<file path="config.mk">
export PLATFORM = ihp-sg13g2
export DESIGN_NAME = multicycle_ctrl
export DESIGN_NICKNAME = d
export VERILOG_FILES = /design/src/rtl/multicycle_ctrl.sv
export SDC_FILE = /design/constraint.sdc
export NUM_CORES = 1
export LEC_CHECK = 0
export BUFFER_PORTS_ARGS = -buffer_cell sg13g2_buf_2
export CORE_AREA = 17 17 80 83
export CTS_CLUSTER_SIZE = 5
export DETAILED_ROUTE_END_ITERATION = 10
export DIE_AREA = 0 0 97 100
export PLACE_DENSITY = 0.72
export SLEW_MARGIN = 15
export SYNTH_ARGS = -nofsm -noshare
export SYNTH_HDL_FRONTEND = slang
export SYNTH_SLANG_ARGS = --single-unit
export TNS_END_PERCENT = 20
</file>
<file path="constraint.sdc">
create_clock -name clk -period 1.5 [get_ports clk]
set_input_delay 0.15 -clock clk [delete_from_list [all_inputs] [get_ports clk]]
set_output_delay 0.15 -clock clk [all_outputs]
set_load 0.005 [all_outputs]
</file>
<file path="src/rtl/multicycle_ctrl.sv">
// -----------------------------------------------------------------------------
// multicycle_ctrl
//   Multi-cycle control sequencer placed directly upstream of the ALU. It steps
//   IF/ID/EX/MEM/WB for the latched instruction and drives the ALU function
//   code, operand selects and the datapath write enables. Memory accesses use
//   a ready handshake, so a slow memory simply holds the sequencer in IF/MEM.
//
//   Optional feature: define CTRL_INST_COUNT_EN to build the retired-
//   instruction counter. Without it num_inst is tied to zero and no counter
//   flops exist.
//
// Ports
//   clk, reset_n          clock (rising edge), asynchronous active-low reset
//   inst                  IR contents; opcode [15:12], func [5:0]
//   mem_ready             memory finished the current read/write this cycle
//   alu_b_result          ALU branch flag (gates the PC load in the datapath)
//   func_code             ALU function select
//   alu_src_a/alu_src_b   ALU operand selects
//   pc_source, pc_write, pc_write_cond   PC update controls
//   i_or_d, mem_read, mem_write          memory address select and requests
//   ir_write, reg_write, reg_dst, mem_to_reg, wwd   datapath enables/selects
//   is_halted             high after HLT until reset
//   num_inst              retired-instruction count (wraps)
//
// ALU function codes
//   ADD=0 SUB=1 AND=2 ORR=3 NOT=4 TCP=5 SHL=6 SHR=7 LHI=8 JMP=9
//   BNE=10 BEQ=11 BGZ=12 BLZ=13
// -----------------------------------------------------------------------------
module multicycle_ctrl #(
  parameter int WORD_SIZE = 16,
  parameter int CNT_WIDTH = 16
) (
  input  logic                 clk,
  input  logic                 reset_n,
  input  logic [WORD_SIZE-1:0] inst,
  input  logic                 mem_ready,
  input  logic                 alu_b_result,
  output logic [3:0]           func_code,
  output logic                 alu_src_a,
  output logic [1:0]           alu_src_b,
  output logic [1:0]           pc_source,
  output logic                 pc_write,
  output logic                 pc_write_cond,
  output logic                 i_or_d,
  output logic                 mem_read,
  output logic                 mem_write,
  output logic                 ir_write,
  output logic                 reg_write,
  output logic [1:0]           reg_dst,
  output logic [1:0]           mem_to_reg,
  output logic                 wwd,
  output logic                 is_halted,
  output logic [CNT_WIDTH-1:0] num_inst
);

  localparam logic [2:0] ST_IF   = 3'd0;
  localparam logic [2:0] ST_ID   = 3'd1;
  localparam logic [2:0] ST_EX   = 3'd2;
  localparam logic [2:0] ST_MEM  = 3'd3;
  localparam logic [2:0] ST_WB   = 3'd4;
  localparam logic [2:0] ST_HALT = 3'd5;

  localparam logic [3:0] OP_BNE   = 4'd0;
  localparam logic [3:0] OP_BEQ   = 4'd1;
  localparam logic [3:0] OP_BGZ   = 4'd2;
  localparam logic [3:0] OP_BLZ   = 4'd3;
  localparam logic [3:0] OP_ADI   = 4'd4;
  localparam logic [3:0] OP_ORI   = 4'd5;
  localparam logic [3:0] OP_LHI   = 4'd6;
  localparam logic [3:0] OP_LWD   = 4'd7;
  localparam logic [3:0] OP_SWD   = 4'd8;
  localparam logic [3:0] OP_JMP   = 4'd9;
  localparam logic [3:0] OP_JAL   = 4'd10;
  localparam logic [3:0] OP_RTYPE = 4'd15;

  localparam logic [5:0] FN_JPR = 6'd25;
  localparam logic [5:0] FN_JRL = 6'd26;
  localparam logic [5:0] FN_WWD = 6'd28;
  localparam logic [5:0] FN_HLT = 6'd29;

  localparam logic [3:0] FUNC_ADD = 4'd0;
  localparam logic [3:0] FUNC_ORR = 4'd3;
  localparam logic [3:0] FUNC_LHI = 4'd8;
  localparam logic [3:0] FUNC_JMP = 4'd9;
  localparam logic [3:0] FUNC_BNE = 4'd10;
  localparam logic [3:0] FUNC_BEQ = 4'd11;
  localparam logic [3:0] FUNC_BGZ = 4'd12;
  localparam logic [3:0] FUNC_BLZ = 4'd13;

  logic [2:0] state, nextState;
  logic [3:0] opcode;
  logic [5:0] funct;
  logic       isRType, isRAlu, isJpr, isJrl, isWwd, isHlt, isLegal;
  logic       unusedInputs;

  // Register fields are consumed by the datapath, and the branch flag gates
  // the PC load there; the sequencer itself never needs them.
  assign unusedInputs = ^{alu_b_result, inst[11:6]};

  // Instruction class decode shared by next-state and output logic.
  always_comb begin
    opcode  = inst[15:12];
    funct   = inst[5:0];
    isRType = (opcode == OP_RTYPE);
    isRAlu  = isRType && (funct < 6'd8);
    isJpr   = isRType && (funct == FN_JPR);
    isJrl   = isRType && (funct == FN_JRL);
    isWwd   = isRType && (funct == FN_WWD);
    isHlt   = isRType && (funct == FN_HLT);
    isLegal = (opcode <= OP_JAL) || isRAlu || isJpr || isJrl || isWwd || isHlt;
  end

  // State register; reset parks the sequencer at the fetch state.
  always_ff @(posedge clk or negedge reset_n) begin
    if (!reset_n) state <= ST_IF;
    else          state <= nextState;
  end

  // Next-state sequencing. IF and MEM wait on the memory handshake; illegal
  // opcodes are dropped back to IF straight from ID.
  always_comb begin
    nextState = state;
    case (state)
      ST_IF:  if (mem_ready) nextState = ST_ID;
      ST_ID: begin
        if (isHlt)         nextState = ST_HALT;
        else if (!isLegal) nextState = ST_IF;
        else               nextState = ST_EX;
      end
      ST_EX: begin
        if (isRAlu || opcode == OP_ADI || opcode == OP_ORI || opcode == OP_LHI)
          nextState = ST_WB;
        else if (opcode == OP_LWD || opcode == OP_SWD)
          nextState = ST_MEM;
        else
          nextState = ST_IF;
      end
      ST_MEM: if (mem_ready) nextState = (opcode == OP_LWD) ? ST_WB : ST_IF;
      ST_WB:   nextState = ST_IF;
      ST_HALT: nextState = ST_HALT;
      default: nextState = ST_IF;
    endcase
  end

  // Control outputs decoded from state and instruction. Everything is forced
  // to its idle value while reset is asserted so an in-flight memory request
  // drops immediately rather than at the next clock.
  always_comb begin
    func_code     = FUNC_ADD;
    alu_src_a     = 1'b0;
    alu_src_b     = 2'd0;
    pc_source     = 2'd0;
    pc_write      = 1'b0;
    pc_write_cond = 1'b0;
    i_or_d        = 1'b0;
    mem_read      = 1'b0;
    mem_write     = 1'b0;
    ir_write      = 1'b0;
    reg_write     = 1'b0;
    reg_dst       = 2'd0;
    mem_to_reg    = 2'd0;
    wwd           = 1'b0;
    is_halted     = 1'b0;
    if (reset_n) begin
      case (state)
        ST_IF: begin
          mem_read  = 1'b1;
          alu_src_b = 2'd1;
          ir_write  = mem_ready;
          pc_write  = mem_ready;
        end
        ST_ID: alu_src_b = 2'd2;
        ST_EX: begin
          if (isRAlu) begin
            func_code = {1'b0, funct[2:0]};
            alu_src_a = 1'b1;
          end else begin
            case (opcode)
              OP_ADI, OP_LWD, OP_SWD: begin
                alu_src_a = 1'b1;
                alu_src_b = 2'd2;
              end
              OP_ORI, OP_LHI: begin
                func_code = (opcode == OP_ORI) ? FUNC_ORR : FUNC_LHI;
                alu_src_a = 1'b1;
                alu_src_b = 2'd3;
              end
              OP_BNE, OP_BEQ, OP_BGZ, OP_BLZ: begin
                case (opcode)
                  OP_BNE:  func_code = FUNC_BNE;
                  OP_BEQ:  func_code = FUNC_BEQ;
                  OP_BGZ:  func_code = FUNC_BGZ;
                  default: func_code = FUNC_BLZ;
                endcase
                alu_src_a     = 1'b1;
                pc_write_cond = 1'b1;
                pc_source     = 2'd1;
              end
              OP_JMP, OP_JAL: begin
                func_code = FUNC_JMP;
                alu_src_b = 2'd3;
                pc_write  = 1'b1;
                pc_source = 2'd2;
                if (opcode == OP_JAL) begin
                  reg_write  = 1'b1;
                  reg_dst    = 2'd2;
                  mem_to_reg = 2'd2;
                end
              end
              OP_RTYPE: begin
                if (isJpr || isJrl) begin
                  pc_write  = 1'b1;
                  pc_source = 2'd3;
                end
                if (isJrl) begin
                  reg_write  = 1'b1;
                  reg_dst    = 2'd2;
                  mem_to_reg = 2'd2;
                end
                if (isWwd) begin
                  wwd       = 1'b1;
                  alu_src_a = 1'b1;
                end
              end
              default: ;
            endcase
          end
        end
        ST_MEM: begin
          i_or_d    = 1'b1;
          mem_read  = (opcode == OP_LWD);
          mem_write = (opcode == OP_SWD);
        end
        ST_WB: begin
          reg_write  = 1'b1;
          reg_dst    = isRType ? 2'd1 : 2'd0;
          mem_to_reg = (opcode == OP_LWD) ? 2'd1 : 2'd0;
        end
        ST_HALT: is_halted = 1'b1;
        default: ;
      endcase
    end
  end

`ifdef CTRL_INST_COUNT_EN
  logic                 retire;
  logic [CNT_WIDTH-1:0] instCount;

  // An instruction retires when it leaves EX/MEM/WB for IF, or when HLT
  // reaches the halt state; illegal opcodes leave from ID and are not counted.
  always_comb begin
    retire = ((state == ST_EX || state == ST_MEM || state == ST_WB) && nextState == ST_IF)
          || (state == ST_ID && nextState == ST_HALT);
  end

  // Retired-instruction counter, wrapping naturally at its width.
  always_ff @(posedge clk or negedge reset_n) begin
    if (!reset_n)    instCount <= '0;
    else if (retire) instCount <= instCount + 1'b1;
  end

  assign num_inst = instCount;
`else
  assign num_inst = '0;
`endif

endmodule

</file>
==> metrics.md, run 1 <==
| Metric | Value |
|---|---|
| CTS sink cnt | `3` |
| Critical-path top delay cell | `nand3_1` |
| Initial antenna violation count | `0` |
| Die X-Extent | `97 microns` |
| Top cells by area, synth | `dfrbpq_1, buf_1, nand2b_1, a21oi_1, nand2_1` |
| Gr usage total | `5.58%` |
| Metal4 Usage GRT | `0.586%` |
| Fin crit share | `91.7%` |
| Clock power share | `a little under an eighth` |
| Delay of the slowest critical-path stage | `0.31 ns` |
| TritonCTS buffer count | `3` |
| Later-pin clock latency in the skew report | `~0.14 ns` |
| Area of the multi-input gates | `962 sq um` |
| CTS max path bufs | `2` |
| Number of I/O port buffers | `34` |
| Setup ws final | `approximately 0.12 ns` |
| Number of global-route vias before repair | `between 900 and 1k` |
| Setup violations, final | `0` |
| Remaining antenna violation count after routing | `0` |
| Switching share of power | `just over 40%` |
| Max-slew violations | `0` |
| Top Registers | `state (3)` |
| Relative slew slack | `87.1%` |
| P_sw | `0.000239 W` |
| Commonest cells in the netlist | `buf_1, nand2b_1, nand2_1, nor2_1` |
| Gpl congestion | `0.580` |
| Flop pwr share | `30.3%` |
| Pre-CTS setup slack | `0.253 ns` |
| Register area | `around 150 sq um` |
| Most frequent cell after synthesis | `buf_1` |
| Critical path required time | `1.35 ns` |
| Int Pwr | `0.000343 W` |
| Buffers and inverters on the worst path | `2` |
| Final core occ | `between 40% and 50%` |
| Antenna fix cells | `0` |
| Sequence of cells on the critical path | `nor2_2 > nand3_1 > buf_1 > nor2_1 > or2_1 > buf_2` |
| Die ar. | `about 0.0097 sq mm` |
| Ys flop type | `dfrbpq_1` |
| Status | `complete, no violations` |
| Metal2 Resource Use GR | `14.7%` |
| CP delay by family, top | `simple AND/OR/NAND/NOR gates` |
| I/O pin count | `a little under 60` |
| Clk slew on worst S/H paths | `0.03 ns` |
| Critical path launch point type | `flop` |
| Slew @ Worst Pin | `~0.32 ns` |
| Share of the synthesized area in the top cell type | `10.6%` |
| Die extent in y | `around 100 microns` |
| Via density | `around 5.5` |
| Sequential cell area fraction in the yosys report | `about a tenth` |
| Root buffer cell | `buf_2` |
| Layout area overhead | `18.4%` |
| Max-fanout violation count | `0` |
| Initial Utilization | `36.8%` |
| Syn. warnings | `1` |
| Post-CTS Resized | `0` |
| Period minus WS final | `~1.4 ns` |
| Setup CP Type | `reg -> out` |
| Max H-tree Level | `1` |
| Initial DRC count | `77` |
| Largest Register | `state` |
| Final Skew | `approximately 0.001 ns` |
| Per-cell routed wire length | `22.7 microns` |
| Flip-flop count of the largest register after layout | `3` |
| Netlist cell types | `29` |
| N_taps | `0` |
| Mapped cell area | `roughly 0.0014 sq mm` |
| First-pass GRT wire length | `5900 microns` |
| Number of fill cells | `266` |
| Max Fclk | `727 MHz` |
| # rows | `16` |
| Largest net degree at the start of global routing | `9` |
| Routed WL | `3800 microns` |
| Leak Pwr | `roughly 140 nW` |
| Post-CTS Setup Inserts | `0` |
| Share of layout cells above drive strength 1 | `24.6%` |
| Grt peak-use layer | `Metal2` |
| Crit end category | `output pin` |
| Max cap viols | `0` |
| Synth area leader | `dfrbpq_1` |
| Max VDD drop | `about 3500 uV` |
| Core area | `0.00377 sq mm` |
| Hold buffer count at CTS | `0` |
| CTS tree | `done` |
| Overflow after GRT | `0` |
| Routing usage on Metal3 | `8.17%` |
| Setup tns final | `0 ns` |
| Via count | `920` |
| DRC | `0` |
| Arrival time at the worst endpoint | `1.23 ns` |
| Comb power frac | `58.2%` |
| Hold violation total from the final report | `0` |
| Crit path max fanout | `8` |
| Hold Crit Class | `in -> async` |
| Cell Pwr Density | `354 mW/mm^2` |
| First-pass DRT Iterations | `4` |
| Synth Register Bits | `3` |
| Cell count after synthesis | `131` |
| DP HPWL | `3330 microns` |
| RSZ-0062 raised after global routing | `no` |
| Mapped Avg Cell Area | `roughly 11 sq um` |
| Number of nets in the layout | `188` |
-- stage by stage --
step / area [sq um] / hold WS, ns / power [W] / std cells
after floorplan: 1500 / 0.247 / 0.000416 / 146
after global placement: 1610 / 0.364 / 0.000496 / 163
after detailed placement: 1610 / 0.368 / 0.000512 / 163
after CTS: 1650 / 0.225 / 0.000582 / 167
after global routing: 1650 / 0.224 / 0.000634 / 167
final: 1650 / 0.229 / 0.000582 / 167
-- cell type report --
type | instances | share of cell area, %
Multi-Input combinational cell | 98 | 58.4
Inverter | 4 | 1.32
Tie cell | 16 | 7.06
Sequential cell | 3 | 8.93
Clock inverter | 1 | 0.331
Timing Repair Buffer | 42 | 22.3
Clock buffer | 3 | 1.65
-- kinds of logic (layout without fill, tap and decap cells) --
family          after synthesis  after routing  synth area share [%]
compound gates               26             26                  19.7
xor+xnor                      3              3                  3.13
buf+inv                      29             50                  19.7
flops                         3              3                  10.6
other cells                   1             16                 0.522
simple gates                 69             69                  46.3
-- path summary, 6_finish.rpt --
kind	from	end	slack (ns)	cells after the start
min reg2reg	state[2]	state[0]	0.44	2
min in group clk	mem_ready	state[0]	0.25	3
max in group asynchronous	reset_n	state[1]	1.25	1
min	reset_n	state[0]	0.23	1
max	state[0]	pc_source[0]	0.12	6
max reg2reg	state[1]	state[2]	0.53	5
-- worst reg2reg max path, stage delays in order, from the launching register on --
cell	delay (ns)
dfrbpq_1	0.21
buf_1	0.17
nor2b_1	0.16
and2_1	0.11
a22oi_1	0.08
a22oi_1	0.10
-- cell usage in the layout (no fill, tap or decap), types with 3 or more instances in the layout --
master	netlist	routed
nor2_1	10	10
a221oi_1	4	4
inv_1	4	5
and2_1	5	5
and3_1	4	4
nand2_1	10	10
or2_1	5	5
a22oi_1	4	4
dfrbpq_1	3	3
buf_1	19	8
tielo	1	16
nor2b_1	7	7
a21oi_1	8	8
buf_2	0	37
nor3_1	4	4
o21ai_1	8	8
nand2b_1	11	11
nor4_1	3	3
nand3b_1	3	3
-- routing by layer --
| metal | wire [microns] | part of all wire, % |
|---|---|---|
| Metal2 | 1930 | 51 |
| Metal3 | 1660 | 44 |
| Metal4 | 208 | 5.5 |
| Metal5 | 0 | 0 |
-- power groups by stage --
stage	Clock (W)	Combinational [W]	Sequential (W)
after floorplan	0	0.000255	0.000161
after global placement	0	0.000320	0.000176
after detailed placement	0	0.000335	0.000177
after CTS	0.0000694	0.000337	0.000176
after global routing	0.0000750	0.000380	0.000179
final	0.0000671	0.000339	0.000176
Power figures use the tool's default switching activity.
==> inputs of run 2 (changes only) <==
--- a/config.mk
+++ b/config.mk
@@ -7,6 +7,7 @@
 export LEC_CHECK = 0
 export BUFFER_PORTS_ARGS = -buffer_cell sg13g2_buf_2
 export CORE_AREA = 17 17 80 83
+export CTS_BUF_LIST = sg13g2_buf_4
 export CTS_CLUSTER_SIZE = 5
 export DETAILED_ROUTE_END_ITERATION = 10
 export DIE_AREA = 0 0 97 100
==> run 2 against run 1 <==
Non-clock buffer count rose by 2. Sequential share of layout area fell by 0.20 points. Clock skew barely moved. Routed wire length rose by 1.2%. Combinational power rose by 3%. Worst setup slack improved by 0.065 ns. Utilization rose by 1.0 points. Register-to-register slack barely moved. Cell count rose by 1.2%. Largest cell class unchanged. Clock power rose by 54%.
==> metrics.md, run 2 (synthesized netlist as in run 1, its figures left out) <==
| Metric | Value |
|---|---|
| Status | `complete, no violations` |
| Crit end category | `output pin` |
| Post-CTS Resized | `0 (unchanged)` |
| Hold violation total from the final report | `0 (unchanged)` |
| Number of nets in the layout | `190 (+1.1%)` |
| Setup tns final | `0 ns (unchanged)` |
| Arrival time at the worst endpoint | `1.16 ns (-0.07 ns)` |
| Number of I/O port buffers | `34 (unchanged)` |
| WL Metal3 | `1660 microns (about the same)` |
| Setup CP Type | `reg -> out` |
| Remaining antenna violation count after routing | `0 (unchanged)` |
| Fin crit share | `87.3% (-4.3 points)` |
| Slew @ Worst Pin | `0.259 ns (-0.0633 ns)` |
| Setup ws final | `0.190 ns (+0.0651 ns)` |
| Antenna fix cells | `0 (unchanged)` |
| Initial DRC count | `74 (-3.9%)` |
| Routed WL | `3850 microns (+1.2%)` |
| N_taps | `0 (unchanged)` |
| Most frequent cells in the layout | `buf_2, tielo, nand2b_1, nor2_1, nand2_1` |
| Period minus WS final | `1.31 ns (-0.0651 ns)` |
| Metal4 routed wirelength | `216 microns (+3.8%)` |
| R2r setup slk | `0.53 ns (about the same)` |
| I/O pin count | `58 (unchanged)` |
| Later-pin clock latency in the skew report | `0.15 ns (about the same)` |
| Relative slew slack | `89.7% (+2.5 points)` |
| Via count | `934 (+1.5%)` |
| Die ar. | `0.00970 sq mm (unchanged)` |
| Number of global-route vias before repair | `937 (unchanged)` |
| Leak Pwr | `134 nW (-1.1%)` |
| Initial Utilization | `36.8% (unchanged)` |
| Layout area overhead | `21.1%` |
| RSZ-0062 raised after global routing | `no` |
| Metal2 Routed Length | `1970 microns (+1.9%)` |
| Critical path required time | `1.35 ns (about the same)` |
| Worst setup path start | `state[0]` |
| Largest Register | `state` |
| Die extent in y | `100 microns (unchanged)` |
| Leading cell type in the layout, fill and taps excluded | `buf_2` |
| DRC | `0 (unchanged)` |
| Worst reg2reg path startpoint | `state[1]` |
| Flip-flop count of the largest register after layout | `3 (unchanged)` |
| Core area | `0.00377 sq mm (unchanged)` |
| Max-slew violations | `0 (unchanged)` |
| DP HPWL | `3330 microns (unchanged)` |
| CTS max path bufs | `2 (unchanged)` |
| Top Registers | `state (3)` |
| Via density | `5.53 (+0.32%)` |
| Cell Pwr Density | `372 mW/mm^2 (+5.2%)` |
| TritonCTS buffer count | `3 (unchanged)` |
| CTS tree | `done` |
| Overflow after GRT | `0 (unchanged)` |
| Per-cell routed wire length | `22.8 microns (about the same)` |
| # rows | `16 (unchanged)` |
| Pre-CTS setup slack | `0.253 ns (unchanged)` |
| Gpl congestion | `0.580 (unchanged)` |
| RR Endpoint | `state[2]` |
| Worst setup endpoint | `mem_write` |
| DP Cell Count | `163 (unchanged)` |
| First-pass GRT wire length | `5900 microns (unchanged)` |
| Max H-tree Level | `1 (unchanged)` |
| Die X-Extent | `97 microns (unchanged)` |
| Max VDD drop | `2880 uV (-18%)` |
| Gr usage total | `5.58% (unchanged)` |
| Max-fanout violation count | `0 (unchanged)` |
| CTS sink cnt | `3 (unchanged)` |
| First-pass DRT Iterations | `4 (unchanged)` |
| Share of layout cells above drive strength 1 | `24.9% (+0.30 points)` |
| Crit path max fanout | `8 (unchanged)` |
| Hold Crit Class | `in -> async` |
| Clk slew on worst S/H paths | `0.03 ns (about the same)` |
| Max cap viols | `0 (unchanged)` |
| Critical path launch point type | `flop` |
| Largest net degree at the start of global routing | `9 (unchanged)` |
| Max Fclk | `763 MHz (+5.0%)` |
| Root buffer cell | `buf_4` |
| Worst r2r path cells | `5 (unchanged)` |
| Final std cells w/o fill | `169 (+1.2%)` |
| Final Skew | `0.000545 ns (-0.000474 ns)` |
| Initial antenna violation count | `0 (unchanged)` |
| Setup violations, final | `0 (unchanged)` |
run 2: changes by cell type in the layout (fill, tap and decap cells not counted):
| cell | change |
|---|---|
| buf_1 | +1 |
| buf_4 | +4 |
| buf_2 | -3 |
run 2: worst min-delay path by stage:
stage                 start       end  slack, ns  depth (start not counted)
floorplan           reset_n  state[0]       0.25                          0
global placement    reset_n  state[0]       0.36                          1
detailed placement  reset_n  state[0]       0.37                          1
CTS                 reset_n  state[0]       0.21                          1
global route        reset_n  state[0]       0.21                          1
finish              reset_n  state[0]       0.21                          1
run 2: per-layer routing:
layer | global-route usage, % | up-vias | part of all wire [%]
Metal1 | - | 491 | -
Metal2 | 14.7 | 412 | 51
Metal3 | 8.17 | 31 | 43
Metal4 | 0.586 | 0 | 5.6
Metal5 | 0 | - | 0
run 2: final cells by class:
cell class | count | area, sq um
clock buffers | 3 | 43.5
clock inverters | 1 | 5.44
fillers | 264 | 2090
inverters | 4 | 21.8
multi-input cells | 98 | 962
flip-flops and latches | 3 | 147
tie cells | 16 | 116
repair buffers | 44 | 388
run 2: worst max-delay path, stage by stage (launching register included):
cell and delay [ns]:
dfrbpq_1 0.26, buf_1 0.18, nor2b_1 0.19, nor2b_1 0.16, and3_1 0.14, buf_2 0.08
run 2: timing repair:
action,CTS,global route
setup buffers,0,2
endpoints found under the setup margin,0,1
hold buffers,0,0
run 2: power by group:
part,total (W),switching [W],internal (W)
combinational,0.000348,0.000189,0.000159
clock,0.000103,0.0000280,0.0000745
sequential,0.000176,0.0000268,0.000150
run 2: metrics by stage:
| step | util (%) | total power (W) | hold slack (ns) | area [sq um] |
|---|---|---|---|---|
| 6_report | 44.6 | 0.000627 | 0.211 | 1680 |
| 3_3_place_gp | 42.7 | 0.000496 | 0.364 | 1610 |
| 4_1_cts | 44.0 | 0.000618 | 0.209 | 1660 |
| 3_5_place_dp | 42.7 | 0.000512 | 0.368 | 1610 |
| 2_1_floorplan | - | 0.000416 | 0.247 | 1500 |
| 5_1_grt | 44.6 | 0.000679 | 0.213 | 1680 |
==> inputs of run 3 (changes only) <==
--- a/config.mk
+++ b/config.mk
@@ -12,6 +12,7 @@
 export DETAILED_ROUTE_END_ITERATION = 10
 export DIE_AREA = 0 0 97 100
 export PLACE_DENSITY = 0.72
+export RECOVER_POWER = 100
 export SLEW_MARGIN = 15
 export SYNTH_ARGS = -nofsm -noshare
 export SYNTH_HDL_FRONTEND = slang
==> run 3 against run 2 <==
Critical path depth is 2 higher. Cell count stayed put. Clock power about the same. Final area fell by 2.8%. Sequential share of layout area increased by 0.25 points. Count of clock-buffer cells in the layout is the same. Power decreased by 2.6%. Critical endpoint is now pc_write. Largest cell class unchanged.
==> metrics.md, run 3 (synthesized netlist as in run 1, its figures left out) <==
| Metric | Value |
|---|---|
| Delay of the slowest critical-path stage | `0.23 ns (-0.03 ns)` |
| DP HPWL | `3330 microns (unchanged)` |
| CP delay by family, top | `simple AND/OR/NAND/NOR gates` |
| Register area | `147 sq um (unchanged)` |
| Sequence of cells on the critical path | `nor2_1 > nand3_1 > buf_1 > buf_1 > a21oi_1 > or2_1 > buf_2` |
| Max-fanout violation count | `0 (unchanged)` |
| Area of the multi-input gates | `953 sq um (-0.94%)` |
| Setup tns final | `0 ns (unchanged)` |
| Metal2 Routed Length | `1900 microns (-3.3%)` |
| Post-CTS Resized | `0 (unchanged)` |
| Number of fill cells | `270 (+2.3%)` |
| DP Cell Count | `163 (unchanged)` |
| Slew @ Worst Pin | `0.268 ns (+0.00906 ns)` |
| Critical Path Most Common Cell | `buf_1` |
| Remaining antenna violation count after routing | `0 (unchanged)` |
| Fin crit share | `90.7% (+3.4 points)` |
| Leading cell type in the layout, fill and taps excluded | `buf_1` |
| # rows | `16 (unchanged)` |
| P_sw | `0.000242 W (-0.85%)` |
| Die X-Extent | `97 microns (unchanged)` |
| Max H-tree Level | `1 (unchanged)` |
| CTS max path bufs | `2 (unchanged)` |
| Largest Register | `state` |
| Initial DRC count | `71 (-4.1%)` |
| Clk slew on worst S/H paths | `0.03 ns (about the same)` |
| Initial antenna violation count | `0 (unchanged)` |
| Setup CP Type | `reg -> out` |
| Leak Pwr | `135 nW (+0.70%)` |
| Buffers and inverters on the worst path | `3 (+1)` |
| Max cap viols | `0 (unchanged)` |
| TritonCTS buffer count | `3 (unchanged)` |
| Critical-path top delay cell | `dfrbpq_1` |
| Relative slew slack | `89.3% (-0.36 points)` |
| Cell Pwr Density | `373 mW/mm^2 (+0.18%)` |
| Number of nets in the layout | `190 (unchanged)` |
| Clock power share | `16.9% (+0.5 points)` |
| Flip-flop count of the largest register after layout | `3 (unchanged)` |
| Arrival time at the worst endpoint | `1.21 ns (+0.05 ns)` |
| Antenna fix cells | `0 (unchanged)` |
| Comb power frac | `54.4% (-1.1 points)` |
| Per-cell routed wire length | `22.5 microns (-1.1%)` |
| Core area | `0.00377 sq mm (unchanged)` |
| Die ar. | `0.00970 sq mm (unchanged)` |
| Initial Utilization | `36.8% (unchanged)` |
| WL Metal3 | `1650 microns (-0.60%)` |
| CTS sink cnt | `3 (unchanged)` |
| Crit end category | `output pin` |
| Hold buffer count at CTS | `0 (unchanged)` |
| Critical path required time | `1.35 ns (about the same)` |
| Via density | `5.55 (+0.43%)` |
| Routed WL | `3800 microns (-1.1%)` |
| First-pass GRT wire length | `5900 microns (unchanged)` |
| Setup violations, final | `0 (unchanged)` |
| Number of I/O port buffers | `34 (unchanged)` |
| Int Pwr | `0.000369 W (-3.8%)` |
| Layout area overhead | `17.8%` |
| Root buffer cell | `buf_4` |
| Period minus WS final | `1.36 ns (+0.0509 ns)` |
| Critical path launch point type | `flop` |
| I/O pin count | `58 (unchanged)` |
| Max-slew violations | `0 (unchanged)` |
| Post-CTS Setup Inserts | `0 (unchanged)` |
| Max Fclk | `735 MHz (-3.7%)` |
| Max VDD drop | `2580 uV (-10%)` |
| Finished layout cell area | `0.00164 sq mm (-2.8%)` |
| Most frequent cells in the layout | `buf_1, buf_2, tielo, nor2_1, nand2b_1` |
| Via count | `938 (+0.43%)` |
| Flop pwr share | `28.7% (+0.6 points)` |
| Share of layout cells above drive strength 1 | `13.0% (-12 points)` |
| Largest net degree at the start of global routing | `9 (unchanged)` |
| RSZ-0062 raised after global routing | `no` |
| Hold violation total from the final report | `0 (unchanged)` |
| Metal4 routed wirelength | `250 microns (+16%)` |
| Top Registers | `state (3)` |
| Gr usage total | `5.58% (unchanged)` |
| N_taps | `0 (unchanged)` |
| Final std cells w/o fill | `169 (unchanged)` |
| Final Skew | `0.000695 ns (+0.000150 ns)` |
| Status | `complete, no violations` |
| Die extent in y | `100 microns (unchanged)` |
| First-pass DRT Iterations | `5 (+1)` |
| Number of global-route vias before repair | `937 (unchanged)` |
| Later-pin clock latency in the skew report | `0.15 ns (about the same)` |
| DRC | `0 (unchanged)` |
| Switching share of power | `39.6% (+0.71 points)` |
| Placed Area | `0.00161 sq mm (unchanged)` |
| Gpl congestion | `0.580 (unchanged)` |
| Overflow after GRT | `0 (unchanged)` |
| CTS tree | `done` |
| Hold Crit Class | `in -> reg` |
| Highest metal used | `Metal4` |
| Crit path max fanout | `8 (unchanged)` |
-- run 3: cell types whose count changed in the layout (fill, tap and decap cells not counted) --
cell     change
buf_4        -1
a21oi_2      -1
nor2_2       -1
a21oi_1      +1
buf_1       +18
buf_2       -17
nor2_1       +1
-- run 3: worst reg2reg max path: stages, from the launching register on --
cell and delay [ns]:
dfrbpq_1 0.21, buf_1 0.17, nor2b_1 0.16, and2_1 0.11, a22oi_1 0.08, a22oi_1 0.10
-- run 3: power by group through the flow --
stage | logic (W) | registers, W | clock network (W)
after detailed placement | 0.000335 | 0.000177 | 0
after floorplan | 0.000255 | 0.000161 | 0
after global placement | 0.000320 | 0.000176 | 0
after CTS | 0.000337 | 0.000176 | 0.000105
final | 0.000332 | 0.000175 | 0.000103
after global routing | 0.000372 | 0.000178 | 0.000111
-- run 3: layer usage --
metal	GRT usage, %	vias to the layer above
Metal1	-	491
Metal2	14.7	409
Metal3	8.17	38
Metal4	0.586	0
Metal5	0	-
-- run 3: area by class of cell --
class,instances,area share [%]
Sequential cell,3,8.98
Tie cell,16,7.10
Timing Repair Buffer,44,21.4
Clock inverter,1,0.333
Inverter,4,1.33
Multi-Input combinational cell,98,58.2
Clock buffer,3,2.66
-- run 3: final timing paths --
check	start	end	slack, ns	depth (start not counted)
worst max-delay path	state[0]	pc_write	0.14	7
worst min-delay path	mem_ready	state[0]	0.24	3
worst max register to register	state[1]	state[2]	0.53	5
worst min register to register	state[2]	state[0]	0.47	2
max in group asynchronous	reset_n	state[1]	1.21	1
min in group asynchronous	reset_n	state[0]	0.27	1
-- run 3: through the flow --
stage / utilization, % / setup WS, ns / hold slack (ns) / total power, W
6_report: 43.4 / 0.139 / 0.238 / 0.000610
5_1_grt: 43.4 / 0.0555 / 0.249 / 0.000661
4_1_cts: 44.0 / 0.111 / 0.209 / 0.000618
3_5_place_dp: 42.7 / 0.253 / 0.368 / 0.000512
3_3_place_gp: 42.7 / 0.272 / 0.364 / 0.000496
2_1_floorplan: - / 0.550 / 0.247 / 0.000416
